## src/rtl/ram_port_arbiter.sv

```systemverilog
// rtl/ram_port_arbiter.sv - two-port round-robin arbiter and sequencer for the change-detecting word RAM
module ram_port_arbiter #(
    parameter int ADDR_LSB_W = 12,
    parameter int TIMEOUT    = 16
) (
    input  logic        clk,
    input  logic        rst_n,
    input  logic        req0,
    input  logic        req1,
    input  logic        mode0,
    input  logic        mode1,
    input  logic [31:0] addr0,
    input  logic [31:0] addr1,
    input  logic [31:0] wdata0,
    input  logic [31:0] wdata1,
    output logic        ack0,
    output logic        ack1,
    output logic        err,
    output logic [31:0] rdata,
    output logic [31:0] ram_address,
    output logic [31:0] ram_data,
    output logic        ram_mode,
    input  logic        ram_response,
    input  logic [31:0] ram_out
);

    localparam int CNT_W = $clog2(TIMEOUT + 1);
    localparam logic [CNT_W-1:0] CNT_LAST = CNT_W'(TIMEOUT - 1);

    typedef enum logic [1:0] {IDLE, ISSUE, WAIT, DONE} state_t;

    state_t           state, state_nx;
    logic             gnt, gnt_nx;
    logic             last_grant, last_grant_nx;
    logic             first_cyc, first_nx;
    logic [CNT_W-1:0] cnt, cnt_nx;
    logic [31:0]      ram_address_nx, ram_data_nx, rdata_nx;
    logic             ram_mode_nx, ack0_nx, ack1_nx, err_nx;

    logic             pick, sel_mode, skip_hit, complete, timed_out;
    logic [31:0]      sel_addr, sel_wdata;

    // Requester selection and the "RAM already holds this" write detection.
    always_comb begin
        pick      = (req0 && req1) ? ~last_grant : req1;
        sel_mode  = pick ? mode1  : mode0;
        sel_addr  = pick ? addr1  : addr0;
        sel_wdata = pick ? wdata1 : wdata0;
        skip_hit  = sel_mode && ram_mode
                    && (sel_addr[ADDR_LSB_W-1:0] == ram_address[ADDR_LSB_W-1:0])
                    && (sel_wdata == ram_data);
    end

    always_comb begin
        state_nx       = state;
        gnt_nx         = gnt;
        last_grant_nx  = last_grant;
        first_nx       = first_cyc;
        cnt_nx         = cnt;
        ram_address_nx = ram_address;
        ram_data_nx    = ram_data;
        ram_mode_nx    = ram_mode;
        rdata_nx       = rdata;
        ack0_nx        = 1'b0;
        ack1_nx        = 1'b0;
        err_nx         = 1'b0;
        complete       = 1'b0;
        timed_out      = 1'b0;

        case (state)
            IDLE: begin
                if (req0 || req1) begin
                    gnt_nx   = pick;
                    cnt_nx   = '0;
                    first_nx = 1'b1;
                    if (skip_hit) begin
                        state_nx = DONE;
                    end else begin
                        ram_address_nx = sel_addr;
                        ram_mode_nx    = sel_mode;
                        // Reads invert the data lines so even a repeated read is seen as a change.
                        ram_data_nx    = sel_mode ? sel_wdata : ~ram_data;
                        state_nx       = ISSUE;
                    end
                end
            end
            ISSUE, WAIT: begin
                first_nx = 1'b0;
                if (state == WAIT && !ram_response) begin
                    complete = 1'b1;
                    if (!ram_mode) begin
                        rdata_nx = ram_out;
                    end
                end else if (cnt == CNT_LAST) begin
                    complete  = 1'b1;
                    timed_out = 1'b1;
                end else begin
                    cnt_nx = cnt + CNT_W'(1);
                    // The first ISSUE cycle may still see busy left over from a previous access.
                    if (state == ISSUE && !first_cyc && ram_response) begin
                        state_nx = WAIT;
                    end
                end
            end
            DONE: begin
                complete = 1'b1;
            end
            default: begin
                state_nx = IDLE;
            end
        endcase

        if (complete) begin
            state_nx      = IDLE;
            ack0_nx       = ~gnt;
            ack1_nx       = gnt;
            err_nx        = timed_out;
            last_grant_nx = gnt;
        end
    end

    always_ff @(posedge clk or negedge rst_n) begin
        if (!rst_n) begin
            state       <= IDLE;
            gnt         <= 1'b0;
            last_grant  <= 1'b1;
            first_cyc   <= 1'b0;
            cnt         <= '0;
            ram_address <= '0;
            ram_data    <= '0;
            ram_mode    <= 1'b0;
            rdata       <= '0;
            ack0        <= 1'b0;
            ack1        <= 1'b0;
            err         <= 1'b0;
        end else begin
            state       <= state_nx;
            gnt         <= gnt_nx;
            last_grant  <= last_grant_nx;
            first_cyc   <= first_nx;
            cnt         <= cnt_nx;
            ram_address <= ram_address_nx;
            ram_data    <= ram_data_nx;
            ram_mode    <= ram_mode_nx;
            rdata       <= rdata_nx;
            ack0        <= ack0_nx;
            ack1        <= ack1_nx;
            err         <= err_nx;
        end
    end

endmodule

```

## config.mk

```make
export PLATFORM = ihp-sg13g2
export DESIGN_NAME = ram_port_arbiter
export DESIGN_NICKNAME = d
export VERILOG_FILES = /design/src/rtl/ram_port_arbiter.sv
export SDC_FILE = /design/constraint.sdc
export NUM_CORES = 1
export LEC_CHECK = 0
export ABC_CLOCK_PERIOD_IN_PS = 3200
export BUFFER_PORTS_ARGS = -buffer_cell sg13g2_buf_2
export CORE_UTILIZATION = 45
export DETAILED_ROUTE_END_ITERATION = 7
export PLACE_DENSITY = 0.72
export RECOVER_POWER = 50
export SLEW_MARGIN = 20
export SYNTH_ARGS = -nofsm -noshare
export SYNTH_HDL_FRONTEND = slang
export SYNTH_SLANG_ARGS = --single-unit
```

## constraint.sdc

```tcl
create_clock -name clk -period 3.2 [get_ports clk]
set_input_delay 0.16 -clock clk [delete_from_list [all_inputs] [get_ports clk]]
set_output_delay 0.16 -clock clk [all_outputs]
set_load 0.1 [all_outputs]
```

Yosys cells after proc, flatten, opt, wreduce, memory -nomap -nowiden
Index checks and enable logic that the tools add are counted.
{ "totals": {"register_bits": 110, "output_inout_bits": 100, "word_cells": 77} }
{ "classes": {"add_sub_neg": 1, "n_eq_ne": 13, "mux": 26, "bitwise_logic": 5, "n_reduce_logical": 20} }
{ "op_table": {"columns": ["op", "count"], "rows": [
  ["$mux 32", 3],
  ["$eq 32x32->1", 1],
  ["$not 32->32", 1],
  ["$mux 5", 3],
  ["$eq 12x12->1", 1],
  ["$mux 2", 6],
  ["$ne 3x3->1 const B", 4],
  ["$mux 1", 10],
  ["$pmux 5 s2", 1],
  ["$logic_and 1x1->1", 7],
  ["$ne 2x2->1 const B", 3],
  ["$reduce_and 3->1", 2],
  ["$add 5x1->5 const B", 1],
  ["$eq 5x4->1 const B", 1],
  ["$reduce_and 5->1", 1],
  ["$eq 2x2->1 const B", 2],
  ["$not 1->1", 4],
  ["$pmux 1 s2", 2],
  ["$pmux 2 s2", 1],
  ["$reduce_and 2->1", 2],
  ["$reduce_and 4->1", 1],
  ["$reduce_bool 3->1", 1],
  ["$eq 2x1->1 const B", 1],
  ["$logic_not 1->1", 2],
  ["other kinds (4)", 4]
]} }

Longest topological paths before layout
Gate-level depths: netlist of the first run.
{ "logic_depth": {"depth_word": 10, "mapped_depth": 13, "depth_no_buf": 8} }

Worst setup path after synthesis of the first run
OpenSTA, ideal clock, no wires.
{ "synth_timing": {"path_type": "register to register", "startpoint": "register ram_data[22]", "endpoint": "register ram_address[8]", "setup_time_ps": 121, "arrival_time_ps": 1767, "t_required_ps": 3079, "slack_ps": 1313, "stages_incl_launch_ff": 12, "cell_sequence": "dfrbpq_1 > buf_1 > xnor2_1 > nand2_1 > a21oi_1 > nand4_1 > or4_1 > nor4_2 > a21oi_2 > buf_8 > buf_16 > mux2_1"} }
{ "synth_between": {"elab_chain_cells": 4} }
{ "synth_rtl": {"columns": ["item", "line", "rtl"], "rows": [
  ["start: declaration", "21", "output logic [31:0] ram_data,"],
  ["start signal: assignment", "143", "ram_data <= ram_data_nx;"],
  ["$eq 32x32->1", "51", "&& (sel_wdata == ram_data);"],
  ["$logic_and 1x1->1", "51", null],
  ["$not 1->1 (no source line)", null, null],
  ["$reduce_and 3->1 (no source line)", null, null],
  ["end signal: assignment", "142", "ram_address <= ram_address_nx;"],
  ["end: declaration", "20", "output logic [31:0] ram_address,"]
]} }
Every way passes these cells.
A chain may end at the register's enable or synchronous reset.

Final worst setup path of the first run
{ "layout_timing": {"startpoint": "register last_grant", "endpoint": "register ram_address[18]"} }
{ "layout_between": {"elab_chain_cells": 8, "elab_cells_between_ends": 12, "cone_classes": "eq/ne: 2; mux: 4; bitwise: 2; reduce/logical: 4"} }
{ "layout_rtl": {"columns": ["item", "line", "rtl"], "rows": [
  ["start: declaration", "34", "logic last_grant, last_grant_nx;"],
  ["start signal: assignment", "139", "last_grant <= last_grant_nx;"],
  ["$not 1->1 *", "45", "pick = (req0 && req1) ? ~last_grant : req1;"],
  ["$mux 1 *", "45", null],
  ["$mux 32 or $mux 1 (tied branches)", "47, 46", null],
  ["$eq 12x12->1 or $logic_and 1x1->1 (tied branches)", "50, 49", null],
  ["$logic_and 1x1->1", "50", "&& (sel_addr[ADDR_LSB_W-1:0] == ram_address[ADDR_LSB_W-1:0])"],
  ["$logic_and 1x1->1", "51", null],
  ["$not 1->1 (no source line)", null, null],
  ["$reduce_and 3->1 (no source line)", null, null]
]} }
Mark *: on every way between the ends. The rest lies on a longest branch, timed or not.

==> impl_results.md, run 1 <==
* Status: finished with violations
* Failing checks: fanout limit
* CP startpoint kind: flip-flop
* DIE AREA at between 40000 and 50000 sq um
* DRT antenna net count at 0
* Max H-tree Level at 4
* CORE AREA at 28000 sq um
* Least-Margin Pin Slew at 459 ps
* Slew headroom at between 80% and 90%
* Share of cells above drive strength 1 at 20.7%
* # diodes at 0
* Vias at 6760
* Critical path class: reg2reg
* Gr usage total at 10.8%
* Placed Cells at 1068
* Slew Limit Fails at 0
* Hold WS at 55.6 ps
* Worst-path fanout max at 8
* Count of cell types in the netlist at 37
* Worst IR Drop VDD at 5.94 mV
* Data arrival time of the critical path at 2720 ps
* #FFs+latches synth at 110
* Final worst path period share at 79.2%
* Syn Std Cell Area at 12900 sq um
* FP Rows at 44
* # fillers at 1556
* Pwr dens at around 550 nW/um^2
* Grt ovf at 0
* WP data required at roughly 3400 ps
* Cts hold-fix bufs at 0
* Maxcap violations at 0
* RSZ-0062 raised after global routing: no
* Vias in the first global route at around 7000
* LEAKAGE at ~0.87 uW
* Critical Path, Cell by Cell: nand2b_2, buf_1, buf_1, buf_1, nand3_1, a21oi_1, nor4_1, nand4_1, nor4_2, a21oi_2, buf_1, buf_1, mux2_1
* Clock buffer count from CTS at 17
* Synth warn at 1
* Clock Skew at 3.87 ps
* Crit path max-delay cell type: nor4_1
* Routability cong. at about 0.57
* CTS root buf: buf_8
* DRT iter0 DRCs at 445
* Starting density of the core at between 40% and 50%
* Register area share after synthesis at 41.9%
* Avg WL per Cell at 31.4 microns
* Vias/cell at 6.22
* Avg Cell Area, Syn at 16.3 sq um
* Most common cell on crit path: buf_1
* Ports at roughly 270
* IO Port Bufs at 266
* Antenna violations before repair at 0
* Fmax at 394 MHz
* Post-CTS Setup Bufs at 0
* Largest net degree at the start of global routing at 17
* Syn Nets at 954
* CP endpoint kind: flip-flop
* CTS tree: done
* Clk sinks at 110
* Final setup violation count at 0
* Reg clk slew, reported paths at approximately 30 ps
* Tapcell Cnt at 0
* Fin crit period at 2530 ps
* Residual DRC at 0
* Synth Instances at 787
* Layout Area Growth over Synthesis at 21.8%
* Max-fanout violation count at 1
* HPWL after DPL at 28.5 mm
* Drt total wl at 34.1 mm
* Setup slack, reg-to-reg at 670 ps
* Max Root-Sink Buffers at 2
* Crit-path max cell delay at slightly above 300 ps
* 1st-pass router iterations at 5
* Clock latency on the worst-skew pair at 300 ps
* FF/Latch Area at 5390 sq um
* Layout Nets at 1254
* First-pass GRT wire length at 50.9 mm
* Setup TNS at 0 ps
* Footprint of the multi-input gates at 6390 sq um
* Die H at roughly 200 microns
* Min-delay worst type: in2reg
* Final Hold Fails at 0
* Cell Count, Final, Fillers Out at 1087
* Die width at about 200 microns
* Post-CTS sizing at 0
[report_power, final]
part / switching, uW / total [uW] / internal (uW)
combinational: 3220 / 4310 / 1100
clock: 384 / 1130 / 750
sequential: 381 / 3180 / 2790
[layer usage]
layer / GRT usage, % / wire [microns]
Metal2: 25.5 / 16800
Metal4: 0.225 / 1110
Metal3: 18.3 / 16200
Metal5: 0 / 27
[registers in the layout, indices dropped and copies added (netlist names)]
register     flops
cnt              5
state            2
rdata           32
gnt              1
ram_data        32
err              1
first_cyc        1
ram_mode         1
ack0             1
last_grant       1
ram_address     32
ack1             1
[placed cells by master, fill, tap and decap left out, drive strengths merged]
master  instances
nor4           11
or3             2
nor2           58
xnor2          15
and3           10
nand4          11
nand2b         14
nand3          47
nor3           16
o21ai          87
nand2          37
a21o           12
or2             4
inv            58
or4             7
buf           353
dfrbpq        110
a21oi          36
xor2            3
a22oi          20
mux2          108
a221oi         15
and4            4
nor2b          15
and2           34
[cells by family (layout without fill, tap and decap cells)]
family	Yosys count	in the layout	share of synthesized area, %
compound gates	170	170	13.3
xor+xnor	18	18	2.03
buf+inv	111	411	8.34
flops	110	110	41.9
mux	108	108	15.3
simple gates	270	270	19.1
[path summary, 6_finish.rpt]
path                       startpoint               to  depth (start not counted)
hold / removal             ram_out[6]         rdata[6]                          2
max in group asynchronous       rst_n        rdata[24]                          5
setup / recovery           last_grant  ram_address[18]                         13
hold reg to reg                   gnt             ack0                          1
min in group asynchronous       rst_n  ram_address[31]                          1
setup reg to reg           last_grant  ram_address[18]                         13
[cell type report]
type | count | area share [%]
flip-flops and latches | 110 | 34.4
clock inverters | 2 | 0.0696
inverters | 56 | 1.98
multi-input cells | 566 | 40.8
clock buffers | 17 | 4.79
repair buffers | 336 | 17.9
[synthesized netlist by cell type, drive strengths merged]
library cell	count	share of area [%]
a22oi	20	1.7
and3	10	0.99
nand4	11	0.93
nand2	37	2.1
nor2	58	3.3
xor2	3	0.34
nand3	47	3.3
a221oi	15	1.7
nand2b	14	1.0
nor4	11	1.1
a21o	12	1.2
and2	34	2.4
xnor2	15	1.7
or2	4	0.28
buf	55	5.9
or4	7	0.79
mux2	108	15
o21ai	87	6.1
nor2b	15	1.1
a21oi	36	2.6
inv	56	2.4
and4	4	0.45
dfrbpq	110	42
or3	2	0.20
nor3	16	1.1
[through the flow]
step / worst slack [ps] / power, uW / cell area, sq um / util, %
3_3_place_gp: 711 / 7570 / 15000 / 53.6
5_1_grt: 488 / 9000 / 15600 / 55.8
6_report: 665 / 8620 / 15600 / 55.8
2_1_floorplan: 1310 / 6710 / 12900 / -
3_5_place_dp: 637 / 7600 / 15000 / 53.6
4_1_cts: 712 / 8760 / 15800 / 56.3
[worst max-delay path: cells and delay by family, from the launching register on]
family / cells / cell delay (ps)
and+or+nand+nor: 5 / 880
DFF: 1 / 190
AOI/OAI and AO/OA: 2 / 270
buffers and inverters: 5 / 900
muxes: 1 / 170
(Power assumes the default switching activity.)
==> run 2: changes to the inputs <==
ABC_CLOCK_PERIOD_IN_PS = 2550   (was 3200)
clock period = 2.55 ns   (was 3.2 ns; I/O delays follow)
==> run 2 against run 1 <==
The flow still finishes with violations (fanout limit). Fmax grew 9.8%. Register-to-register slack lost 420 ps. Die area stayed put. Critical path type unchanged. Critical endpoint is now ram_data[29]. Largest power group unchanged.
==> impl_results.md, run 2 (synthesized netlist as in run 1, its figures left out) <==
* Status: finished with violations
* Failing checks: fanout limit
* LEAKAGE at 0.860 uW (-1.2%)
* Fin crit period at 2310 ps (-227 ps)
* RSZ-0062 raised after global routing: no
* Largest net degree at the start of global routing at 17 (unchanged)
* Most common cell on crit path: buf_1
* Grt ovf at 0 (unchanged)
* Crit path max-delay cell type: nor4_1
* First-pass GRT wire length at 50.4 mm (-0.86%)
* Maxcap violations at 0 (unchanged)
* Vias at 6731 (-0.43%)
* Critical path class: reg2reg
* IO Port Bufs at 266 (unchanged)
* Worst-path fanout max at 8 (unchanged)
* Max H-tree Level at 4 (unchanged)
* Gr usage total at 10.7% (-0.094 points)
* 1st-pass router iterations at 6 (+1)
* Vias in the first global route at 6993 (-2.3%)
* DRT iter0 DRCs at 414 (-7.0%)
* Residual DRC at 0 (unchanged)
* Crit-path max cell delay at 290 ps (-20 ps)
* Top flop regs: ram_address x32, ram_data x32, rdata x32
* Buf+Inv Stages, Crit Path at 4 (-1)
* Worst hold path depth at 2 (unchanged)
* Slew headroom at 82.2% (+0.46 points)
* Clock Skew at 4.49 ps (+0.619 ps)
* Final worst path period share at 90.5% (+11 points)
* CTS tree: done
* Drt total wl at 34.0 mm (-0.27%)
* DR top layer: Metal5
* CP startpoint kind: flip-flop
* Setup TNS at 0 ps (unchanged)
* Final Hold Fails at 0 (unchanged)
* Worst IR Drop VDD at 12.6 mV (+110%)
* Starting density of the core at 45.9% (unchanged)
* Total power at 10900 uW (+26%)
* Antenna violations before repair at 0 (unchanged)
* FP Rows at 44 (unchanged)
* Ports at 267 (unchanged)
* Max-fanout violation count at 1 (unchanged)
* CP Depth at 12 (-1)
* HPWL after DPL at 28.9 mm (+1.3%)
* Final setup violation count at 0 (unchanged)
* Least-Margin Pin Slew at 447 ps (-11.5 ps)
* Commonest non-fill, non-tap cell in the layout: buf_2
* CP endpoint kind: flip-flop
* Metal3 wire len at 15.8 mm (-2.4%)
* Crit path max-delay family: simple AND/OR/NAND/NOR gates
* Die width at 204 microns (unchanged)
* Avg WL per Cell at 31.1 microns (-1.0%)
* Most frequent cells in the layout: 223 x buf_2, 119 x buf_1, 110 x dfrbpq_1
* Max Root-Sink Buffers at 2 (unchanged)
* Fmax at 433 MHz (+9.8%)
* WP data required at 2730 ps (-650 ps)
* # fillers at 1571 (+0.96%)
* Min-delay worst type: in2reg
* Clk sinks at 110 (unchanged)
* Critical Path, Cell by Cell: nand2b_2, buf_2, buf_1, nand3_1, a21oi_1, nor4_1, nand4_1, nor4_2, a21oi_2, buf_8, buf_1, mux2_1
* Metal4 Wirelength at 1.40 mm (+26%)
* Wire length on Metal2 at 16.9 mm (+0.19%)
* Reg2Reg Depth at 12 (-1)
* Share of cells above drive strength 1 at 22.8% (+2.1 points)
* Data arrival time of the critical path at 2480 ps (-240 ps)
* Routability cong. at 0.563 (-0.93%)
* DRT antenna net count at 0 (unchanged)
* Layout Area Growth over Synthesis at 22.8%
* Layout Nets at 1262 (+0.64%)
* CTS root buf: buf_8
* Clock latency on the worst-skew pair at 300 ps (about the same)
* # diodes at 0 (unchanged)
* Area after DPL at 15100 sq um (+0.53%)
* Die H at 204 microns (unchanged)
* Pwr dens at 689 nW/um^2 (+25%)
* Slew Limit Fails at 0 (unchanged)
* DIE AREA at 41600 sq um (unchanged)
* Vias/cell at 6.15 (-1.2%)
* CORE AREA at 28000 sq um (unchanged)
* Post-route cell area at 15800 sq um (+0.81%)
* Reg clk slew, reported paths at 30 ps (about the same)
* Tapcell Cnt at 0 (unchanged)
* Clock buffer count from CTS at 17 (unchanged)
run 2: worst register-to-register path, delay by kind of cell, from the launching register on:
kind            cells  stage delay [ps]
buf+inv             4              620
mux                 1              180
flops               1              190
compound gates      2              310
simple gates        5              890
run 2: area by class of cell:
type	instances	area [sq um]	area share, %
clock buffers	17	749	4.75
clock inverters	2	10.9	0.0690
inverters	56	310	1.97
multi-input cells	566	6390	40.5
flip-flops and latches	110	5390	34.2
repair buffers	344	2930	18.6
run 2: final timing paths:
path	to	start	slack, ps
worst min-delay path	rdata[30]	ram_out[30]	30
worst max-delay path	ram_data[29]	last_grant	240
worst max register to register	ram_data[29]	last_grant	240
worst min register to register	ack0	gnt	270
max in group asynchronous	ram_address[1]	rst_n	1630
min in group asynchronous	state[1]	rst_n	120
run 2: layer usage:
metal | vias up | GRT usage (%)
Metal1 | 3461 | -
Metal2 | 3065 | 25.6
Metal3 | 203 | 17.8
Metal4 | 2 | 0.418
Metal5 | - | 0
run 2: what timing repair did:
action | 4_1_cts | 5_1_grt
endpoints found under the setup margin | 0 | 0
resized for setup | 0 | 0
hold buffers | 0 | 1
endpoints found under the hold margin | 0 | 1
setup buffers | 0 | 0
run 2: power by group:
group          switching [uW]  internal (uW)
clock network             472            941
registers                 485           3510
logic                    4040           1430
total                    5000           5880
run 2: per-stage QoR:
step           setup WS [ps]  utilization, %  hold slack [ps]  std cells
2_1_floorplan            663               -              225        787
3_3_place_gp             347            53.9              256       1075
3_5_place_dp             290            53.9              260       1075
4_1_cts                  309            56.6             1.58       1094
5_1_grt                  111            56.3             1.69       1095
6_report                 242            56.3             27.1       1095
==> run 3: changes to the inputs <==
ABC_AREA = 1   (was not set)
PLACE_DENSITY = 0.73   (was 0.72)
==> run 3 against run 2 <==
The flow still finishes with violations (fanout limit). Area after synthesis is 5.4% lower. Sequential cell count is the same. First-iteration DRC count fell by 9.4%. Fmax is 1.8% higher. Synthesized cell count grew 5.8%. Worst hold slack worse by 1.3 ps. Sequential share of layout area rose by 0.84 points. Clock skew barely moved. Via count fell by 4.8%. Final area shrank 2.4%. Cell count increased by 6.8%. Critical path type unchanged. Critical endpoint is now ram_data[1]. Largest cell class unchanged. Largest power group unchanged.
==> impl_results.md, run 3 <==
* Status: finished with violations
* Failing checks: fanout limit
* Synth area leaders: dfrbpq_1 44%, nand2_1 16%, nand3_1 8.4%, mux2_1 8.1%, o21ai_1 3.1%
* FF/Latch Area at 5390 sq um (unchanged)
* Setup TNS at 0 ps (unchanged)
* Clock buffer count from CTS at 17 (unchanged)
* Reg clk slew, reported paths at 30 ps (about the same)
* Synth top area share at 44.3% (+2.4 points)
* Most frequent cells in the layout: 275 x nand2_1, 220 x buf_2, 127 x buf_1
* Count of cell types in the netlist at 23 (-38%)
* #FFs+latches synth at 110 (unchanged)
* Metal2 GRT Util at 24.3% (-1.4 points)
* Critical Path, Cell by Cell: inv_2, nand2_2, nand2_2, buf_2, buf_1, nand2_1, nand2_1, nand2_1, nand2_1, nand3_1, nor2_1, nand2_1, nor2_1, nand2_2, nand2_2, buf_2, buf_1, nand2_1, nand2_1
* Clock latency on the worst-skew pair at 300 ps (about the same)
* Antenna violations before repair at 0 (unchanged)
* Post-synth top area cell: dfrbpq_1
* HPWL after DPL at 25.2 mm (-13%)
* Slew Limit Fails at 0 (unchanged)
* Slew headroom at 82.0% (-0.17 points)
* Fmax at 441 MHz (+1.8%)
* CORE AREA at 26600 sq um (-5.1%)
* Clk sinks at 110 (unchanged)
* Crit path max-delay cell type: buf_1
* Worst hold path depth at 2 (unchanged)
* Syn Nets at 1000 (+4.8%)
* Routability cong. at 0.600 (+6.7%)
* Top post-synthesis cells by count: 275 x nand2_1, 112 x nand3_1, 110 x dfrbpq_1, 54 x mux2_1, 49 x inv_1
* Layout Nets at 1336 (+5.9%)
* Grt ovf at 0 (unchanged)
* Logic gate share of total power at 49.7% (-0.6 points)
* Register area share after synthesis at 44.3% (+2.4 points)
* CP startpoint kind: flip-flop
* IO Port Bufs at 266 (unchanged)
* First-pass GRT wire length at 44.8 mm (-11%)
* Clk pwr share at 13.3% (+0.3 points)
* Final setup violation count at 0 (unchanged)
* Drt total wl at 30.2 mm (-11%)
* DRT antenna net count at 0 (unchanged)
* FP Rows at 43 (-2.3%)
* Switching share of power at 46.0% (+0.061 points)
* Die H at 199 microns (-2.3%)
* Least-Margin Pin Slew at 451 ps (+4.17 ps)
* P_sw at 4910 uW (-1.9%)
* Final core utilization at 57.9% (+1.6 points)
* Max-fanout violation count at 1 (unchanged)
* Synth warn at 1 (unchanged)
* Clock Skew at 4.34 ps (-0.147 ps)
* Vias/cell at 5.48 (-11%)
* Avg Cell Area, Syn at 14.6 sq um (-11%)
* Setup slack, reg-to-reg at 280 ps (+40 ps)
* RSZ-0062 raised after global routing: no
* Largest net degree at the start of global routing at 17 (unchanged)
* Critical path class: reg2reg
* Post-CTS Setup Bufs at 0 (unchanged)
* Fin crit period at 2270 ps (-39.7 ps)
* CTS root buf: buf_8
* DRT iter0 DRCs at 375 (-9.4%)
* Total power at 10700 uW (-2.0%)
* Worst-path fanout max at 8 (unchanged)
* Most common cell on crit path: nand2_1
* GR Layer Usage Metal4 at 0.0112% (-0.41 points)
* Buf+Inv Stages, Crit Path at 5 (+1)
* Vias in the first global route at 6487 (-7.2%)
* Ports at 267 (unchanged)
* GR Metal3 Demand/Resource at 16.4% (-1.4 points)
* Die width at 199 microns (-2.3%)
* # fillers at 1520 (-3.2%)
* Final Hold Fails at 0 (unchanged)
* Final worst path period share at 88.9% (-1.6 points)
* Gr usage total at 9.97% (-0.77 points)
* Crit-path max cell delay at 200 ps (-90 ps)
* Share of cells above drive strength 1 at 23.4% (+0.52 points)
* Most frequent cell after synthesis: nand2_1
* Residual DRC at 0 (unchanged)
* Avg WL per Cell at 25.8 microns (-17%)
* Footprint of the multi-input gates at 5800 sq um (-9.3%)
* Tapcell Cnt at 0 (unchanged)
* Top flop regs: ram_address x32, ram_data x32, rdata x32
* Area after DPL at 14500 sq um (-4.1%)
* Min-delay worst type: in2reg
* Maxcap violations at 0 (unchanged)
* WP data required at 2730 ps (about the same)
* Busiest grt layer: Metal2
* Synth Instances at 833 (+5.8%)
* Reg2Reg Depth at 19 (+7)
* Layout Area Growth over Synthesis at 26.7%
* Commonest non-fill, non-tap cell in the layout: nand2_1
* # diodes at 0 (unchanged)
* Top FF cell, synth: dfrbpq_1
* Crit path max-delay family: simple AND/OR/NAND/NOR gates
* Syn Std Cell Area at 12200 sq um (-5.4%)
* Flop pwr share at 37.0% (+0.3 points)
* CTS tree: done
* Post-route cell area at 15400 sq um (-2.4%)
* DIE AREA at 39700 sq um (-4.5%)
* LEAKAGE at 0.792 uW (-7.8%)
* Vias at 6407 (-4.8%)
* Starting density of the core at 45.7% (-0.19 points)
* 1st-pass router iterations at 4 (-2)
* CP endpoint kind: flip-flop
* Worst IR Drop VDD at 25.7 mV (+100%)
* CP Depth at 19 (+7)
* Data arrival time of the critical path at 2450 ps (-30 ps)
* Pwr dens at 692 nW/um^2 (+0.41%)
* Max Root-Sink Buffers at 2 (unchanged)
* Max H-tree Level at 4 (unchanged)
* Cell-internal power at 5750 uW (-2.1%)
-- run 3: cell types whose count changed in the layout (fill, tap and decap cells not counted), moves of 16 or more --
cell / change
nand3_1: +65
a22oi_1: -20
nor3_1: -16
mux2_1: -53
nand2_1: +239
nand2_2: +33
a21oi_1: -28
o21ai_1: -45
and2_1: -33
nand2b_1: +17
-- run 3: cell families after synthesis --
group	Yosys count	share of synthesized area [%]
AOI/OAI and AO/OA	50	3.78
xor gates and xnor gates	18	2.15
buffers and inverters	96	7.94
DFF	110	44.3
muxes	54	8.06
and+or+nand+nor	505	33.7
-- run 3: final cells by class --
type                            count  share of cell area [%]
Clock buffer                       17                    4.87
Sequential cell                   110                    35.0
Clock inverter                      2                  0.0707
Inverter                           50                    1.78
Multi-Input combinational cell    627                    37.6
Timing Repair Buffer              363                    20.6
-- run 3: routing by layer --
metal	part of all wire [%]	up-vias	routed length (microns)
Metal5	0.066	-	20
Metal4	2.6	4	770
Metal3	46	121	13800
Metal2	52	2852	15600
Metal1	-	3430	-
-- run 3: repair_timing --
action / CTS / global route
endpoints found under the hold margin: 5 / 11
hold buffers: 5 / 11
setup endpoints to repair: 0 / 12
gates resized for setup: 0 / 1
-- run 3: worst reg2reg max path, stage by stage, from the launching register on --
cell and delay (ps):
dfrbpq_1 170, inv_2 50, nand2_2 110, nand2_2 120, buf_2 160, buf_1 170, nand2_1 110, nand2_1 70
nand2_1 50, nand2_1 50, nand3_1 110, nor2_1 90, nand2_1 70, nor2_1 90, nand2_2 130, nand2_2 110
buf_2 170, buf_1 200, nand2_1 90, nand2_1 40
-- run 3: power groups by stage --
stage | combinational [uW] | clock (uW) | sequential (uW)
CTS | 5400 | 1440 | 3950
global placement | 5340 | 0 | 3950
detailed placement | 5380 | 0 | 3970
global route | 5650 | 1510 | 4020
floorplan | 1950 | 0 | 6390
finish | 5300 | 1420 | 3940
-- run 3: per-stage QoR --
stage / hold WS [ps] / worst slack, ps / instances
2_1_floorplan: 225 / 1060 / 833
3_3_place_gp: 267 / 365 / 1134
3_5_place_dp: 266 / 261 / 1134
4_1_cts: 1.20 / 245 / 1158
5_1_grt: 0.679 / 43.1 / 1169
6_report: 25.9 / 282 / 1169
-- run 3: path summary, 6_finish.rpt --
kind	to	from
worst max-delay path	ram_data[1]	last_grant
worst min-delay path	rdata[19]	ram_out[19]
worst max register to register	ram_data[1]	last_grant
worst min register to register	ack0	gnt
max in group asynchronous	ram_data[0]	rst_n
min in group asynchronous	rdata[17]	rst_n
